File: src/rtl/cpu_types_pkg.sv
// Shared CPU types: machine word, instruction-cache geometry, frame layout and FSM states.
package cpu_types_pkg;

  typedef logic [31:0] word_t;

  localparam int ICACHE_SETS = 16;
  localparam int IIDX_W      = $clog2(ICACHE_SETS);
  localparam int ITAG_W      = 30 - IIDX_W;

  typedef struct packed {
    logic              valid;
    logic [ITAG_W-1:0] tag;
    word_t             data;
  } icache_frame_t;

  typedef enum logic {
    IDLE  = 1'b0,
    FETCH = 1'b1
  } icache_state_t;

endpackage

File: src/rtl/icache_direct_frame_array.sv
// Frame storage for the direct-mapped icache: async-clearable valid bits,
// one combinational read port, one synchronous write port and a flush-all input.
module icache_frame_array
  import cpu_types_pkg::*;
#(
  parameter int SETS = ICACHE_SETS
) (
  input  logic                        CLK,
  input  logic                        nRST,
  input  logic                        flush,
  input  logic                        we,
  input  logic [$clog2(SETS)-1:0]     ridx,
  input  logic [$clog2(SETS)-1:0]     widx,
  input  logic [29-$clog2(SETS):0]    wtag,
  input  word_t                       wdata,
  output logic                        rvalid,
  output logic [29-$clog2(SETS):0]    rtag,
  output word_t                       rdata
);

  localparam int TAG_W = 30 - $clog2(SETS);

  logic [SETS-1:0]  valid;
  logic [TAG_W-1:0] tags [SETS];
  word_t            data [SETS];

  // flush wins over a same-cycle write so a discarded fill never becomes visible
  always_ff @(posedge CLK or negedge nRST) begin
    if (!nRST)
      valid <= '0;
    else if (flush)
      valid <= '0;
    else if (we)
      valid[widx] <= 1'b1;
  end

  always_ff @(posedge CLK) begin
    if (we && !flush) begin
      tags[widx] <= wtag;
      data[widx] <= wdata;
    end
  end

  assign rvalid = valid[ridx];
  assign rtag   = tags[ridx];
  assign rdata  = data[ridx];

endmodule

File: src/rtl/icache_direct.sv
// Direct-mapped one-word-per-block instruction cache with single-word miss fill.
// Optional hit/miss counters are built when ICACHE_STATS_EN is defined.
//   state | meaning
//   IDLE  | serve fetches combinationally; a miss captures its address
//   FETCH | iREN held with iaddr=miss_addr until iwait drops, then fill
module icache_direct
  import cpu_types_pkg::*;
#(
  parameter int SETS = ICACHE_SETS
) (
  input  logic        CLK,
  input  logic        nRST,
  input  logic        imemREN,
  input  logic [31:0] imemaddr,
  output logic        ihit,
  output logic [31:0] imemload,
  input  logic        flush,
  output logic        iREN,
  output logic [31:0] iaddr,
  input  logic        iwait,
  input  logic [31:0] iload
`ifdef ICACHE_STATS_EN
  ,
  output logic [31:0] hit_count,
  output logic [31:0] miss_count
`endif
);

  localparam int IDX_W = $clog2(SETS);
  localparam int TAG_W = 30 - IDX_W;

  icache_state_t    state;
  word_t            miss_addr;
  logic             iren_q;
  logic             hit;
  logic             miss_start;
  logic             fill;
  logic             f_valid;
  logic [TAG_W-1:0] f_tag;
  word_t            f_data;
  logic             unused_addr_lsb;

  assign unused_addr_lsb = ^imemaddr[1:0];

  icache_frame_array #(.SETS(SETS)) u_frames (
    .CLK   (CLK),
    .nRST  (nRST),
    .flush (flush),
    .we    (fill),
    .ridx  (imemaddr[IDX_W+1:2]),
    .widx  (miss_addr[IDX_W+1:2]),
    .wtag  (miss_addr[31:IDX_W+2]),
    .wdata (iload),
    .rvalid(f_valid),
    .rtag  (f_tag),
    .rdata (f_data)
  );

  assign hit        = (state == IDLE) && imemREN && !flush && f_valid
                      && (f_tag == imemaddr[31:IDX_W+2]);
  assign miss_start = (state == IDLE) && imemREN && !hit && !flush;
  assign fill       = (state == FETCH) && !iwait && !flush;

  assign ihit     = hit;
  assign imemload = hit ? f_data : '0;
  assign iREN     = iren_q;
  assign iaddr    = miss_addr;

  always_ff @(posedge CLK or negedge nRST) begin
    if (!nRST) begin
      state     <= IDLE;
      miss_addr <= '0;
      iren_q    <= 1'b0;
    end else begin
      case (state)
        IDLE: begin
          if (miss_start) begin
            state     <= FETCH;
            miss_addr <= {imemaddr[31:2], 2'b00};
            iren_q    <= 1'b1;
          end
        end
        FETCH: begin
          if (flush || !iwait) begin
            state  <= IDLE;
            iren_q <= 1'b0;
          end
        end
        default: begin
          state  <= IDLE;
          iren_q <= 1'b0;
        end
      endcase
    end
  end

`ifdef ICACHE_STATS_EN
  always_ff @(posedge CLK or negedge nRST) begin
    if (!nRST) begin
      hit_count  <= '0;
      miss_count <= '0;
    end else begin
      if (hit && hit_count != '1)
        hit_count <= hit_count + 32'd1;
      if (miss_start && miss_count != '1)
        miss_count <= miss_count + 32'd1;
    end
  end
`endif

endmodule
File: config.mk
export PLATFORM = ihp-sg13g2
export DESIGN_NAME = icache_direct
export DESIGN_NICKNAME = d
export VERILOG_FILES = /design/src/rtl/cpu_types_pkg.sv /design/src/rtl/icache_direct_frame_array.sv /design/src/rtl/icache_direct.sv
export SDC_FILE = /design/constraint.sdc
export NUM_CORES = 1
export LEC_CHECK = 0
export BUFFER_PORTS_ARGS = -buffer_cell sg13g2_buf_2
export CAP_MARGIN = 25
export CORE_AREA = 18 18 563 457
export DETAILED_ROUTE_END_ITERATION = 8
export DIE_AREA = 0 0 581 475
export PLACE_DENSITY = 0.56
export SLEW_MARGIN = 20
export SYNTH_ARGS = -nofsm -noshare
export SYNTH_HDL_FRONTEND = slang
export SYNTH_SLANG_ARGS = --single-unit
export TNS_END_PERCENT = 1
File: constraint.sdc
create_clock -name CLK -period 10.15 [get_ports CLK]
set_clock_uncertainty 0.15 [all_clocks]
set_input_delay 3.045 -clock CLK [delete_from_list [all_inputs] [get_ports CLK]]
set_output_delay 3.045 -clock CLK [all_outputs]
set_load 0.05 [all_outputs]
* Yosys cells after proc, flatten, opt, wreduce, memory -nomap -nowiden
Memory sizes are Yosys's and may differ from the RTL's. Index checks and enable logic that the tools add are counted.
Operators by class: order comparisons 3, equal/unequal tests 3, multiplexer cells 15, bitwise operators 2, reductions and logical operators 17
Operators by type and width (number):
- 16-bit two-way mux | 2
- 32-bit two-way mux | 1
- 26-bit equality test | 1
- 16-bit OR | 1
- 1-bit logical AND | 10
- 4-bit by 5-bit less-than comparator with 1-bit output, second input constant | 2
- 1-bit two-way mux | 8
- 1-bit binary-select mux with 4-bit select | 1
- 1-bit demux with 4-bit select | 1
- 4-bit by 1-bit >= comparator with 1-bit output, second input constant | 1
- 1-bit one-hot mux with 2 select lines | 2
- 2-bit AND reduction | 2
- 1-bit logical NOT | 3
- 2-bit by 1-bit inequality test with 1-bit output, second input constant | 1
- 2-bit inequality test, second input constant | 1
- 2-bit nonzero test | 1
- 1-bit logical OR | 1
- 1-bit NOT | 1
Storage, ports and cells: flip-flop bits (word level) 48, memory bits (writable) 928, input port bits 69, output and inout bits 66, logic and storage cells 46, memories kept 2
Memories:
- u_frames.data | words 16, bits a word 32, rd ports 1, clocked after Yosys merged registers in 0, wr ports 1, RTL line icache_direct_frame_array.sv:25 | word_t data [SETS];
- u_frames.tags | words 16, bits a word 26, rd ports 1, clocked after Yosys merged registers in 0, wr ports 1, RTL line icache_direct_frame_array.sv:24 | logic [TAG_W-1:0] tags [SETS];

* Depth between registers and ports, before layout
Gate-level depths: netlist (run 1).
word-level depth 10, depth in mapped cells 15

* By module
Synthesis (run 1) repeated with hierarchy kept, for this count alone.
Second synthesis, totals: cells, all modules 2815, area, all modules 82376.6 um^2
Modules (own cells, without submodules):
- icache_frame_array | instances 1, cells an instance 2665, area each 79199.5 um^2, seq. area each 46245.4 um^2
- icache_direct | instances 1, cells an instance 150, area each 3177.0 um^2, seq. area each 1567.6 um^2

* Least setup slack after synthesis (run 1)
Ideal clock, no wire load.
kind input -> output, from in imemaddr[4], to out imemload[22], arrival 4728 ps, slack 2227 ps, stages on the path 14, path buffers 6, cell sequence buf_16 -> buf_16 -> buf_16 -> buf_16 -> mux4_1 -> mux4_1 -> xnor2_1 -> nand3_1 -> nor4_2 -> nand4_1 -> nor4_2 -> buf_8 -> buf_16 -> and2_1
On the way: longest elaborated chain between the ends 5, elaborated cells between the ends (all ways) 8, those cells by class eq/ne (1); mux (3); reduce/logical (2); memory (2)
RTL lines:
- start: declaration | RTL line icache_direct.sv:14 | input logic [31:0] imemaddr,
- branches (longest 3 deep; another with memory 16 x 26 bit)
- 1-bit logical AND (*) | RTL line icache_direct.sv:60 | && (f_tag == imemaddr[31:IDX_W+2]);
- via ihit | RTL line icache_direct.sv:15 | output logic ihit,
- 32-bit two-way mux (*) | RTL line icache_direct.sv:65 | assign imemload = hit ? f_data : '0;
- end: declaration | RTL line icache_direct.sv:16 | output logic [31:0] imemload,
Mark *: on every way through the listed nets, which the timed path passes. The select of a mux whose other input is x is not followed.

* Final worst setup path (run 1)
from in imemaddr[4], to out imemload[25]
On the way: longest elaborated chain between the ends 5, elaborated cells between the ends (all ways) 8, those cells by class eq/ne (1); mux (3); reduce/logical (2); memory (2)
RTL lines (RTL line):
- branches (longest 4 deep; another with memory 16 x 26 bit)
- 32-bit two-way mux (*) | icache_direct.sv:65
Every way passes the cells marked *. The select of a mux whose other input is x is not followed.

==> run metrics, run 1 <==
drt wl/cell=38.5 µm; RSZ-0062 raised after global routing=no; Reg clk slew, reported paths=approximately 0.02 ns; Hold Fails Final Rpt=0; Worst EP arrival=approximately 6.0 ns; drt first pass iters=4; Worst Path Class, Setup=in2out; initial DRC count=around 860; wirelength, routed=about 160 mm; Clock Sinks=about 980; fin. max-slew vios=0; worst min path class=reg2reg; worst skew pair latency=~0.42 ns; total global routing overflow=0; I/O pin count=135; Starting Density=between 30% and 40%; Fmax=between 0.1 and 0.15 GHz; share of cells above drive strength 1=around 8.1%; total CTS buffers=between 150 and 200; post-CTS setup buffer count=0; post-DP HPWL=118 mm; wire length on Metal2=between 80 and 90 mm; Primary FF master, synth=dfrbpq_1; Synth top cells by count=mux2_1 (1009), dfrbpq_1 (976), mux4_1 (264), buf_1 (235), buf_2 (52); H-tree depth=5; hold slack=about 0.14 ns; # Taps=0; CTS tree=built; most frequent cell after synthesis=mux2_1; final worst path period need=slightly above 9 ns; Metal3 routed WL=approximately 80 mm; Yosys warning count=1; Lkg Pwr=between 9000 and 10000 nW; Slew HR=65.0%; maximum vdd drop=2.61 mV; dpl cell area=between 0.08 and 0.09 mm²; die height=between 400 and 500 µm; Core ar.=~0.24 mm²; GRT Total Usage=about 7.5%; area growth from synthesis to layout=18.6%; root buffer cell=buf_16; CP max-delay cell=mux4_1; GPL Wtd Cong=between 0.4 and 0.5; Nets=around 4200; period utilisation layout=~91%; fin area=around 0.098 mm²; worst-path fanout max=8; status=finished, violations left; Cells after Synth=~2900; Yosys reg bits=a little under 1000; max-fanout violation count=1; CP max stage delay=between 0.3 and 0.4 ns; failing checks=max-fanout violations; Remaining DRCs=0; die area=roughly 0.28 mm²; syn avg cell area=28.7 µm²; CTS Hold Buffers Added=0; critical path endpoint category=primary output; Resized Gates After CTS=0; pre-CTS setup slack=approximately 0.76 ns; number of distinct library cells after synthesis=38; Power Dens Cells=roughly 110 mW/mm²; initial antenna violation count=0; # setup viols final=0; max cap viols=0; Rows=approximately 120; crit-path most repeated cell=buf_2; DIE WIDTH=between 500 and 600 µm; top layer in use=Metal5; vias=between 20000 and 25000; final antenna-violating net count=0; Synth area leader=dfrbpq_1; crit-path cells=buf_2, buf_2, buf_1, mux4_1, mux4_1, xnor2_1, nand2_1, nor4_2, nand4_1, nor4_2, buf_8, buf_1, and2_1, buf_2; Worst Path Required=between 6 and 7 ns; maximum buffer depth of the clock tree=4; CP startpoint kind=input port; Least-Margin Pin Slew=about 0.9 ns; Post-Synthesis Cell Area=just over 0.08 mm²; FF-to-FF setup slack=about 7 ns; largest net degree at the start of global routing=17; vias in the first global route=~28000; setup ws final=approximately 0.95 ns; IO Port Bufs=130; sequential share of the synthesized area=approximately 58%; top cell type's share of synthesized area=between 50% and 60%; first-pass GRT wire length=233 mm; Final TNS setup=0 ns; wire length on Metal4=roughly 830 µm; DR vias/cell=between 5 and 6; main area contributors after synthesis=dfrbpq_1 (58%), mux2_1 (22%), mux4_1 (12%)
path summary, 6_finish.rpt:
| path | startpoint | end | cells past startpoint |
|---|---|---|---|
| worst max-delay path | imemaddr[4] | imemload[25] | 14 |
| worst min-delay path | u_frames.valid[3]$_DFFE_PN0P_ | u_frames.valid[3]$_DFFE_PN0P_ | 2 |
| worst max register to register | iaddr[5]$_DFFE_PN0P_ | u_frames.data[11][8]$_DFFE_PP_ | 8 |
| worst min register to register | u_frames.valid[3]$_DFFE_PN0P_ | u_frames.valid[3]$_DFFE_PN0P_ | 2 |
| max in group asynchronous | nRST | iaddr[2]$_DFFE_PN0P_ | 5 |
| min in group asynchronous | nRST | iaddr[21]$_DFFE_PN0P_ | 1 |
per-layer routing:
layer   up-vias  global-route usage [%]
Metal1    13246                       -
Metal2    11462                    16.7
Metal3      113                    13.5
Metal4        2                  0.0165
Metal5        -                       0
stage by stage:
step	utilization [%]	total power [mW]	instances
6_report	41.4	11.2	4175
4_1_cts	41.4	11.2	4174
2_1_floorplan	-	7.18	3808
3_5_place_dp	38.0	7.46	3997
3_3_place_gp	38.0	7.45	3997
5_1_grt	41.4	11.5	4174
critical path: cells and delay by family:
kind	cells	cell delay, ns
buffers and inverters	6	1.26
AND/OR/NAND/NOR	5	0.86
multiplexers	2	0.52
XOR/XNOR	1	0.27
logic make-up (layout without fill, tap and decap cells):
kind of cell	count (synthesis)	count (layout)	synth area share, %
mux	1273	1273	34.3
flops	976	976	57.9
buf+inv	357	723	4.38
simple gates	183	183	2.08
compound gates	46	46	0.547
xor+xnor	43	43	0.756
other cells	2	931	0.0176
cell usage in the layout (no fill, tap or decap), types with 27 or more instances in the layout:
cell      netlist  final
mux2_1       1009   1009
dfrbpq_1      976    976
tiehi           1    928
buf_1         235    368
mux4_1        264    264
buf_16         14    177
buf_2          52    151
and2_1         38     38
xnor2_1        35     35
nor2_1         28     28
nand2_1        27     27
cell type report:
class,count,area (µm²)
Tie cell,930,6750
Timing Repair Buffer,521,4080
Antenna cell,1,5.44
Clock buffer,177,8030
Inverter,25,147
Sequential cell,976,47800
Multi-Input combinational cell,1545,31200
Fill cell,13453,139000
flip-flops by register name (all words and copies together), names as in the netlist:
signal / cells
u_frames.data: 512
u_frames.tags: 416
iaddr: 30
u_frames.valid: 16
iREN: 1
state: 1
power by group:
part           switching [mW]  total [mW]  internal (mW)
Combinational           0.414        1.04          0.622
Clock                    1.23        3.78           2.54
Sequential              0.234        6.38           6.14
No activity file was read; power rests on OpenSTA's default activity.
==> inputs of run 2 (changes only) <==
--- a/config.mk
+++ b/config.mk
@@ -5,11 +5,12 @@
 export SDC_FILE = /design/constraint.sdc
 export NUM_CORES = 1
 export LEC_CHECK = 0
+export ABC_AREA = 1
 export BUFFER_PORTS_ARGS = -buffer_cell sg13g2_buf_2
 export CAP_MARGIN = 25
-export CORE_AREA = 18 18 563 457
+export CORE_AREA = 18 18 582 472
 export DETAILED_ROUTE_END_ITERATION = 8
-export DIE_AREA = 0 0 581 475
+export DIE_AREA = 0 0 600 490
 export PLACE_DENSITY = 0.56
 export SLEW_MARGIN = 20
 export SYNTH_ARGS = -nofsm -noshare
==> run 2 against run 1 <==
Clock power about the same. The flow still finishes with violations (max-fanout violations). Synthesized area increased by 7.2%. Setup slack got worse by 0.14 ns. Utilization is 0.55 points lower. Critical path depth rose by 7. Combinational power shrank 10%. Critical endpoint is now imemload[11]. Sequential share of layout area down 2.6 points. Synthesized cell count rose by 96%. Cell count up 70%. Clock-buffer cell count is the same.
==> run metrics, run 2 <==
status=finished, violations left; failing checks=max-fanout violations; CTS tree=built; Starting Density=34.9% (about the same); Worst EP arrival=6.14 ns (+0.14 ns); sequential share of the synthesized area=54.0% (-3.9 points); FF-to-FF End=u_frames.data[1][3]$_DFFE_PP_; root buffer cell=buf_16; Final TNS setup=0 ns (unchanged); total CTS buffers=171 (unchanged); I/O pin count=135 (unchanged); Switch Pwr=2.03 mW (+7.7%); Resized Gates After CTS=0 (unchanged); Power Dens Cells=105 mW/mm² (-7.8%); GPL Wtd Cong=0.448 (-2.7%); total global routing overflow=0 (unchanged); largest net degree at the start of global routing=17 (unchanged); sequential share of power=56.6% (-0.4 points); top cell type's share of synthesized area=54.0% (-3.9 points); Fmax=0.107 GHz (-1.5%); Lkg Pwr=9840 nW (+5.1%); max-fanout violation count=1 (unchanged); clock network power share=34.8% (+1.0 points); Least-Margin Pin Slew=0.675 ns (-0.203 ns); Clock Sinks=976 (unchanged); most frequent cells in the layout=nand2_1 (1404), o21ai_1 (1103), dfrbpq_1 (976), tiehi (928), buf_1 (711); maximum vdd drop=3.13 mV (+20%); Core ar.=0.253 mm² (+7.1%); R2R depth=13 (+5); GRT Total Usage=8.47% (+0.98 points); worst skew pair latency=0.42 ns (about the same); Antenna Cells=0 (-1); max cap viols=0 (unchanged); Simple-Gate Fraction of Synth Area=23.5% (+21 points); IO Port Bufs=130 (unchanged); syn avg cell area=15.7 µm² (-45%); number of distinct library cells after synthesis=30 (-21%); final antenna-violating net count=0 (unchanged); RSZ-0062 raised after global routing=no; DR vias/cell=5.67 (-4.6%); final worst path period need=9.33 ns (+0.137 ns); Synth top cells by count=nand2_1 (1404), o21ai_1 (1103), dfrbpq_1 (976), nand3_1 (603), inv_1 (309); FF-to-FF setup slack=7.24 ns (+0.08 ns); first-pass GRT wire length=296 mm (+27%); # Taps=0 (unchanged); Yosys warning count=1 (unchanged); share of cells above drive strength 1=6.35% (-1.8 points); drt wl/cell=27.8 µm (-28%); Final Core Density=40.9% (-0.55 points); CTS Hold Buffers Added=0 (unchanged); Biggest register=u_frames.data; most common cell after layout, fill and taps aside=nand2_1; fin. max-slew vios=0 (unchanged); Design Power=10.9 mW (-2.5%); setup ws final=0.818 ns (-0.137 ns); Yosys reg bits=976 (unchanged); post-CTS setup buffer count=0 (unchanged); Sw Ratio=18.6% (+1.8 points); initial DRC count=1666 (+95%); vias in the first global route=41144 (+46%); post-synthesis compound-gate area fraction=13.5% (+13 points); Rows=119 (+3.5%); xor/xnor share of the synthesized area=0.0820% (-0.67 points); Internal Power=8.88 mW (-4.6%); post-DP HPWL=150 mm (+27%); Largest register FFs=512 (unchanged); multiplexer share of the synthesized area=0% (-34 points); r2r startpoint=state$_DFF_PN0_; dpl cell area=0.0955 mm² (+6.2%); Cells after Synth=5648 (+96%); die area=0.294 mm² (+6.5%); Setup crit end=imemload[11]; die height=490 µm (+3.2%); Worst Path Class, Setup=in2out; critical path endpoint category=primary output; DIE WIDTH=600 µm (+3.3%); Reg clk slew, reported paths=0.02 ns (about the same); pre-CTS setup slack=0.769 ns (+0.0104 ns); Post-Synthesis Cell Area=0.0885 mm² (+7.2%); worst-path fanout max=8 (unchanged); CP startpoint kind=input port; main area contributors after synthesis=dfrbpq_1 (54%), nand2_1 (12%), o21ai_1 (11%); Placed Cells=6915 (+73%); # setup viols final=0 (unchanged); Worst Path Required=6.96 ns (about the same); Slew HR=73.1% (+8.1 points); Nets=7157 (+69%); Synth area leader=dfrbpq_1; initial antenna violation count=1 (+1); Critical Path Source=imemaddr[4]; fin area=0.104 mm² (+5.7%); period utilisation layout=91.9% (+1.3 points); vias=40215 (+62%); H-tree depth=5 (unchanged); maximum buffer depth of the clock tree=4 (unchanged); wirelength, routed=197 mm (+23%); Remaining DRCs=0 (unchanged); Comb power frac=8.6% (-0.7 points); Primary FF master, synth=dfrbpq_1; area growth from synthesis to layout=17.0%; largest family of logic cells by synthesized area=simple AND/OR/NAND/NOR gates; drt first pass iters=5 (+1); worst min path class=reg2reg; Cell Count, Final, Fillers Out=7092 (+70%); most frequent cell after synthesis=nand2_1; Hold Fails Final Rpt=0 (unchanged); hold slack=0.134 ns (-0.00767 ns)
## run 2: changes by cell type after synthesis, sizes merged, moves of 264 or more
cell   change
nand3    +589
o21ai   +1089
mux4     -264
nand2   +1454
inv      +288
mux2    -1009
## run 2: power groups by stage
stage                     clock network, mW  registers, mW  logic [mW]
after global placement                    0           6.22       0.909
after CTS                              3.82           6.19       0.932
final                                  3.80           6.18       0.934
after detailed placement                  0           6.22       0.927
after floorplan                           0           6.19       0.694
after global routing                   3.97           6.22        1.06
## run 2: kinds of logic after synthesis
group	count (synthesis)
simple gates	2526
compound gates	1312
buf+inv	827
xor+xnor	5
flops	976
other cells	2
## run 2: layer usage
metal	wire length, µm	share of wire, %	up-vias	GRT usage (%)
Metal1	-	-	21226	-
Metal2	98500	50	18527	18.9
Metal3	95600	48	460	15.2
Metal4	3380	1.7	2	0
Metal5	6	0.0030	-	0
## run 2: worst min path at each step
stage | from | end | slack (ns) | cells after the start
2_1_floorplan | u_frames.data[0][2]$_DFFE_PP_ | u_frames.data[0][2]$_DFFE_PP_ | 0.12 | 2
3_3_place_gp | u_frames.data[8][5]$_DFFE_PP_ | u_frames.data[8][5]$_DFFE_PP_ | 0.12 | 2
3_5_place_dp | u_frames.tags[0][11]$_DFFE_PP_ | u_frames.tags[0][11]$_DFFE_PP_ | 0.13 | 2
4_1_cts | u_frames.tags[8][25]$_DFFE_PP_ | u_frames.tags[8][25]$_DFFE_PP_ | 0.14 | 2
5_1_grt | u_frames.data[11][25]$_DFFE_PP_ | u_frames.data[11][25]$_DFFE_PP_ | 0.15 | 2
6_report | u_frames.data[0][21]$_DFFE_PP_ | u_frames.data[0][21]$_DFFE_PP_ | 0.13 | 2
## run 2: worst max-delay path: stages
cell and delay [ns]:
buf_2 0.14, buf_1 0.14, buf_1 0.23, buf_1 0.25, buf_1 0.17, buf_1 0.21
nand2_1 0.08, nand3_1 0.06, nand2_1 0.06, nand2_1 0.05, nand3_1 0.11, nand2_2 0.10
nor2_1 0.07, nor2b_1 0.06, nand4_1 0.12, nor2_1 0.09, nand2_1 0.41, buf_2 0.25
buf_2 0.18, nor3_2 0.12, buf_2 0.17
## run 2: layout make-up
cell class	count	area [µm²]
timing repair buffer	853	6450
fill	15856	150000
multi-input combinational	3843	32800
inverter	313	1730
clock buffer	177	8030
sequential	976	47800
tie	930	6750
==> inputs of run 3 (changes only) <==
--- a/config.mk
+++ b/config.mk
@@ -12,6 +12,7 @@
 export DETAILED_ROUTE_END_ITERATION = 8
 export DIE_AREA = 0 0 600 490
 export PLACE_DENSITY = 0.56
+export REMOVE_ABC_BUFFERS = 1
 export SLEW_MARGIN = 20
 export SYNTH_ARGS = -nofsm -noshare
 export SYNTH_HDL_FRONTEND = slang
==> run 3 against run 2 <==
The flow still finishes with violations (max-fanout violations). Hold slack is essentially flat. Register-to-register slack better by 0.14 ns. Utilization rose by 0.086 points. Sequential share of layout area down 0.097 points. Via count up 0.67%. Sequential power about the same. Cell count up 0.32%. Critical path depth fell by 1. Die area is the same. Fmax is 1.8% higher. Flip-flop and latch count is the same. Clock-buffer cell count unchanged. Critical endpoint is now ihit. Largest cell class unchanged.
==> run metrics, run 3 (synthesis gave the netlist of run 2 again) <==
status=finished, violations left; failing checks=max-fanout violations; most common cell after layout, fill and taps aside=nand2_1; Starting Density=34.9% (unchanged); Fmax=0.109 GHz (+1.8%); sequential share of power=56.6% (about the same); worst hold start=u_frames.data[8][29]$_DFFE_PP_; Core ar.=0.253 mm² (unchanged); largest net degree at the start of global routing=17 (unchanged); crit-path most repeated cell=nand2_1; GRT Total Usage=8.55% (+0.076 points); worst skew pair latency=0.43 ns (about the same); area growth from synthesis to layout=17.3%; Remaining DRCs=0 (unchanged); wirelength, routed=199 mm (+1.0%); Hold Path End=u_frames.data[8][29]$_DFFE_PP_; hold slack=0.134 ns (+0.0000430 ns); die area=0.294 mm² (unchanged); vias=40486 (+0.67%); fin. max-slew vios=0 (unchanged); CP max stage delay=0.29 ns (-0.12 ns); most frequent cells in the layout=nand2_1 (1404), o21ai_1 (1103), dfrbpq_1 (976), tiehi (928), buf_1 (726); Internal Power=8.88 mW (about the same); IO Port Bufs=130 (unchanged); initial antenna violation count=0 (-1); CP Depth=20 (-4.8%); worst min path class=reg2reg; Switch Pwr=2.03 mW (+0.36%); max-fanout violation count=1 (unchanged); # fillers=15800 (-0.35%); CP startpoint kind=input port; GPL Wtd Cong=0.460 (+2.6%); Rows=119 (unchanged); Reg clk slew, reported paths=0.02 ns (about the same); Power Dens Cells=105 mW/mm² (-0.13%); max cap viols=0 (unchanged); CTS Hold Buffers Added=0 (unchanged); # Taps=0 (unchanged); DR vias/cell=5.69 (+0.35%); Slew HR=74.4% (+1.3 points); Antenna Cells=0 (unchanged); setup ws final=0.979 ns (+0.161 ns); pre-CTS setup slack=0.873 ns (+0.104 ns); FF-to-FF setup slack=7.38 ns (+0.14 ns); drt wl/cell=28.0 µm (+0.69%); clock network power share=34.8% (about the same); Hold Fails Final Rpt=0 (unchanged); Nets=7180 (+0.32%); Lkg Pwr=9830 nW (about the same); root buffer cell=buf_16; Resized Gates After CTS=0 (unchanged); maximum vdd drop=7.49 mV (+140%); Worst Path Required=6.96 ns (about the same); period utilisation layout=90.4% (-1.6 points); initial DRC count=1730 (+3.8%); DIE WIDTH=600 µm (unchanged); total global routing overflow=0 (unchanged); r2r startpoint=state$_DFF_PN0_; share of cells above drive strength 1=6.44% (+0.092 points); Worst EP arrival=5.98 ns (-0.16 ns); count of buffer and inverter cells on the critical path=8 (-1); H-tree depth=5 (unchanged); maximum buffer depth of the clock tree=4 (unchanged); Comb power frac=8.6% (about the same); Clock Sinks=976 (unchanged); die height=490 µm (unchanged); Biggest register=u_frames.data; I/O pin count=135 (unchanged); drt first pass iters=5 (unchanged); Final TNS setup=0 ns (unchanged); crit-path cells=buf_2, buf_4, buf_4, buf_1, buf_1, o21ai_1, a21oi_1, o21ai_1, nand2_1, nand2_1, nand2_1, nand2_2, nor3_1, nand3b_1, nor2_1, nand2_1, buf_2, buf_1, nor2_1, buf_2; CP max-delay cell=buf_1; final antenna-violating net count=0 (unchanged); Cell Count, Final, Fillers Out=7115 (+0.32%); CTS tree=built; Hold Path Depth=2 (unchanged); worst-path fanout max=8 (unchanged); FF-to-FF End=u_frames.data[10][25]$_DFFE_PP_; first-pass GRT wire length=298 mm (+0.67%); Least-Margin Pin Slew=0.643 ns (-0.0324 ns); RSZ-0062 raised after global routing=no; # setup viols final=0 (unchanged); post-DP HPWL=151 mm (+0.70%); vias in the first global route=41241 (+0.24%); Largest register FFs=512 (unchanged); Worst Path Class, Setup=in2out; R2R depth=11 (-2); post-CTS setup buffer count=0 (unchanged); total CTS buffers=171 (unchanged); family with the most delay on the worst path=buffers and inverters; Sw Ratio=18.6% (+0.052 points); Placed Cells=6938 (+0.33%); final worst path period need=9.17 ns (-0.161 ns); critical path endpoint category=primary output
[run 3: how the worst max path moves through the flow]
stage	to	from	slack [ns]
CTS	ihit	imemaddr[2]	0.86
detailed placement	ihit	imemaddr[2]	0.87
global route	ihit	imemaddr[4]	0.60
finish	ihit	imemaddr[4]	0.98
global placement	ihit	imemaddr[4]	0.89
floorplan	imemload[0]	imemREN	0.84
[run 3: routing by layer]
metal	GRT usage (%)	routed length, µm
Metal2	19.6	101000
Metal3	15.0	94800
Metal4	0.00696	3930
Metal5	0	7
[run 3: power groups by stage]
stage          sequential (mW)  clock (mW)  combinational [mW]
3_5_place_dp              6.22           0               0.923
2_1_floorplan             6.19           0               0.607
3_3_place_gp              6.21           0               0.906
5_1_grt                   6.22        3.97                1.06
4_1_cts                   6.19        3.83               0.930
6_report                  6.18        3.80               0.934
[run 3: layout make-up]
cell class              instances  area, µm²  share of cell area (%)
repair buffers                876       6670                    6.42
flip-flops and latches        976      47800                    46.1
inverters                     313       1730                    1.67
clock buffers                 177       8030                    7.74
tie cells                     930       6750                    6.50
multi-input cells            3843      32800                    31.6
[run 3: through the flow]
step | utilization (%) | cell area [µm²] | power, mW
3_3_place_gp | 37.8 | 95800 | 7.12
3_5_place_dp | 37.8 | 95800 | 7.15
5_1_grt | 40.9 | 104000 | 11.3
4_1_cts | 40.9 | 104000 | 10.9
6_report | 40.9 | 104000 | 10.9
2_1_floorplan | - | 89100 | 6.80
[run 3: tightest hold or removal path, cell delays in order (launching register included)]
cell and delay (ns):
dfrbpq_1 0.17, nand2_1 0.04, o21ai_1 0.04
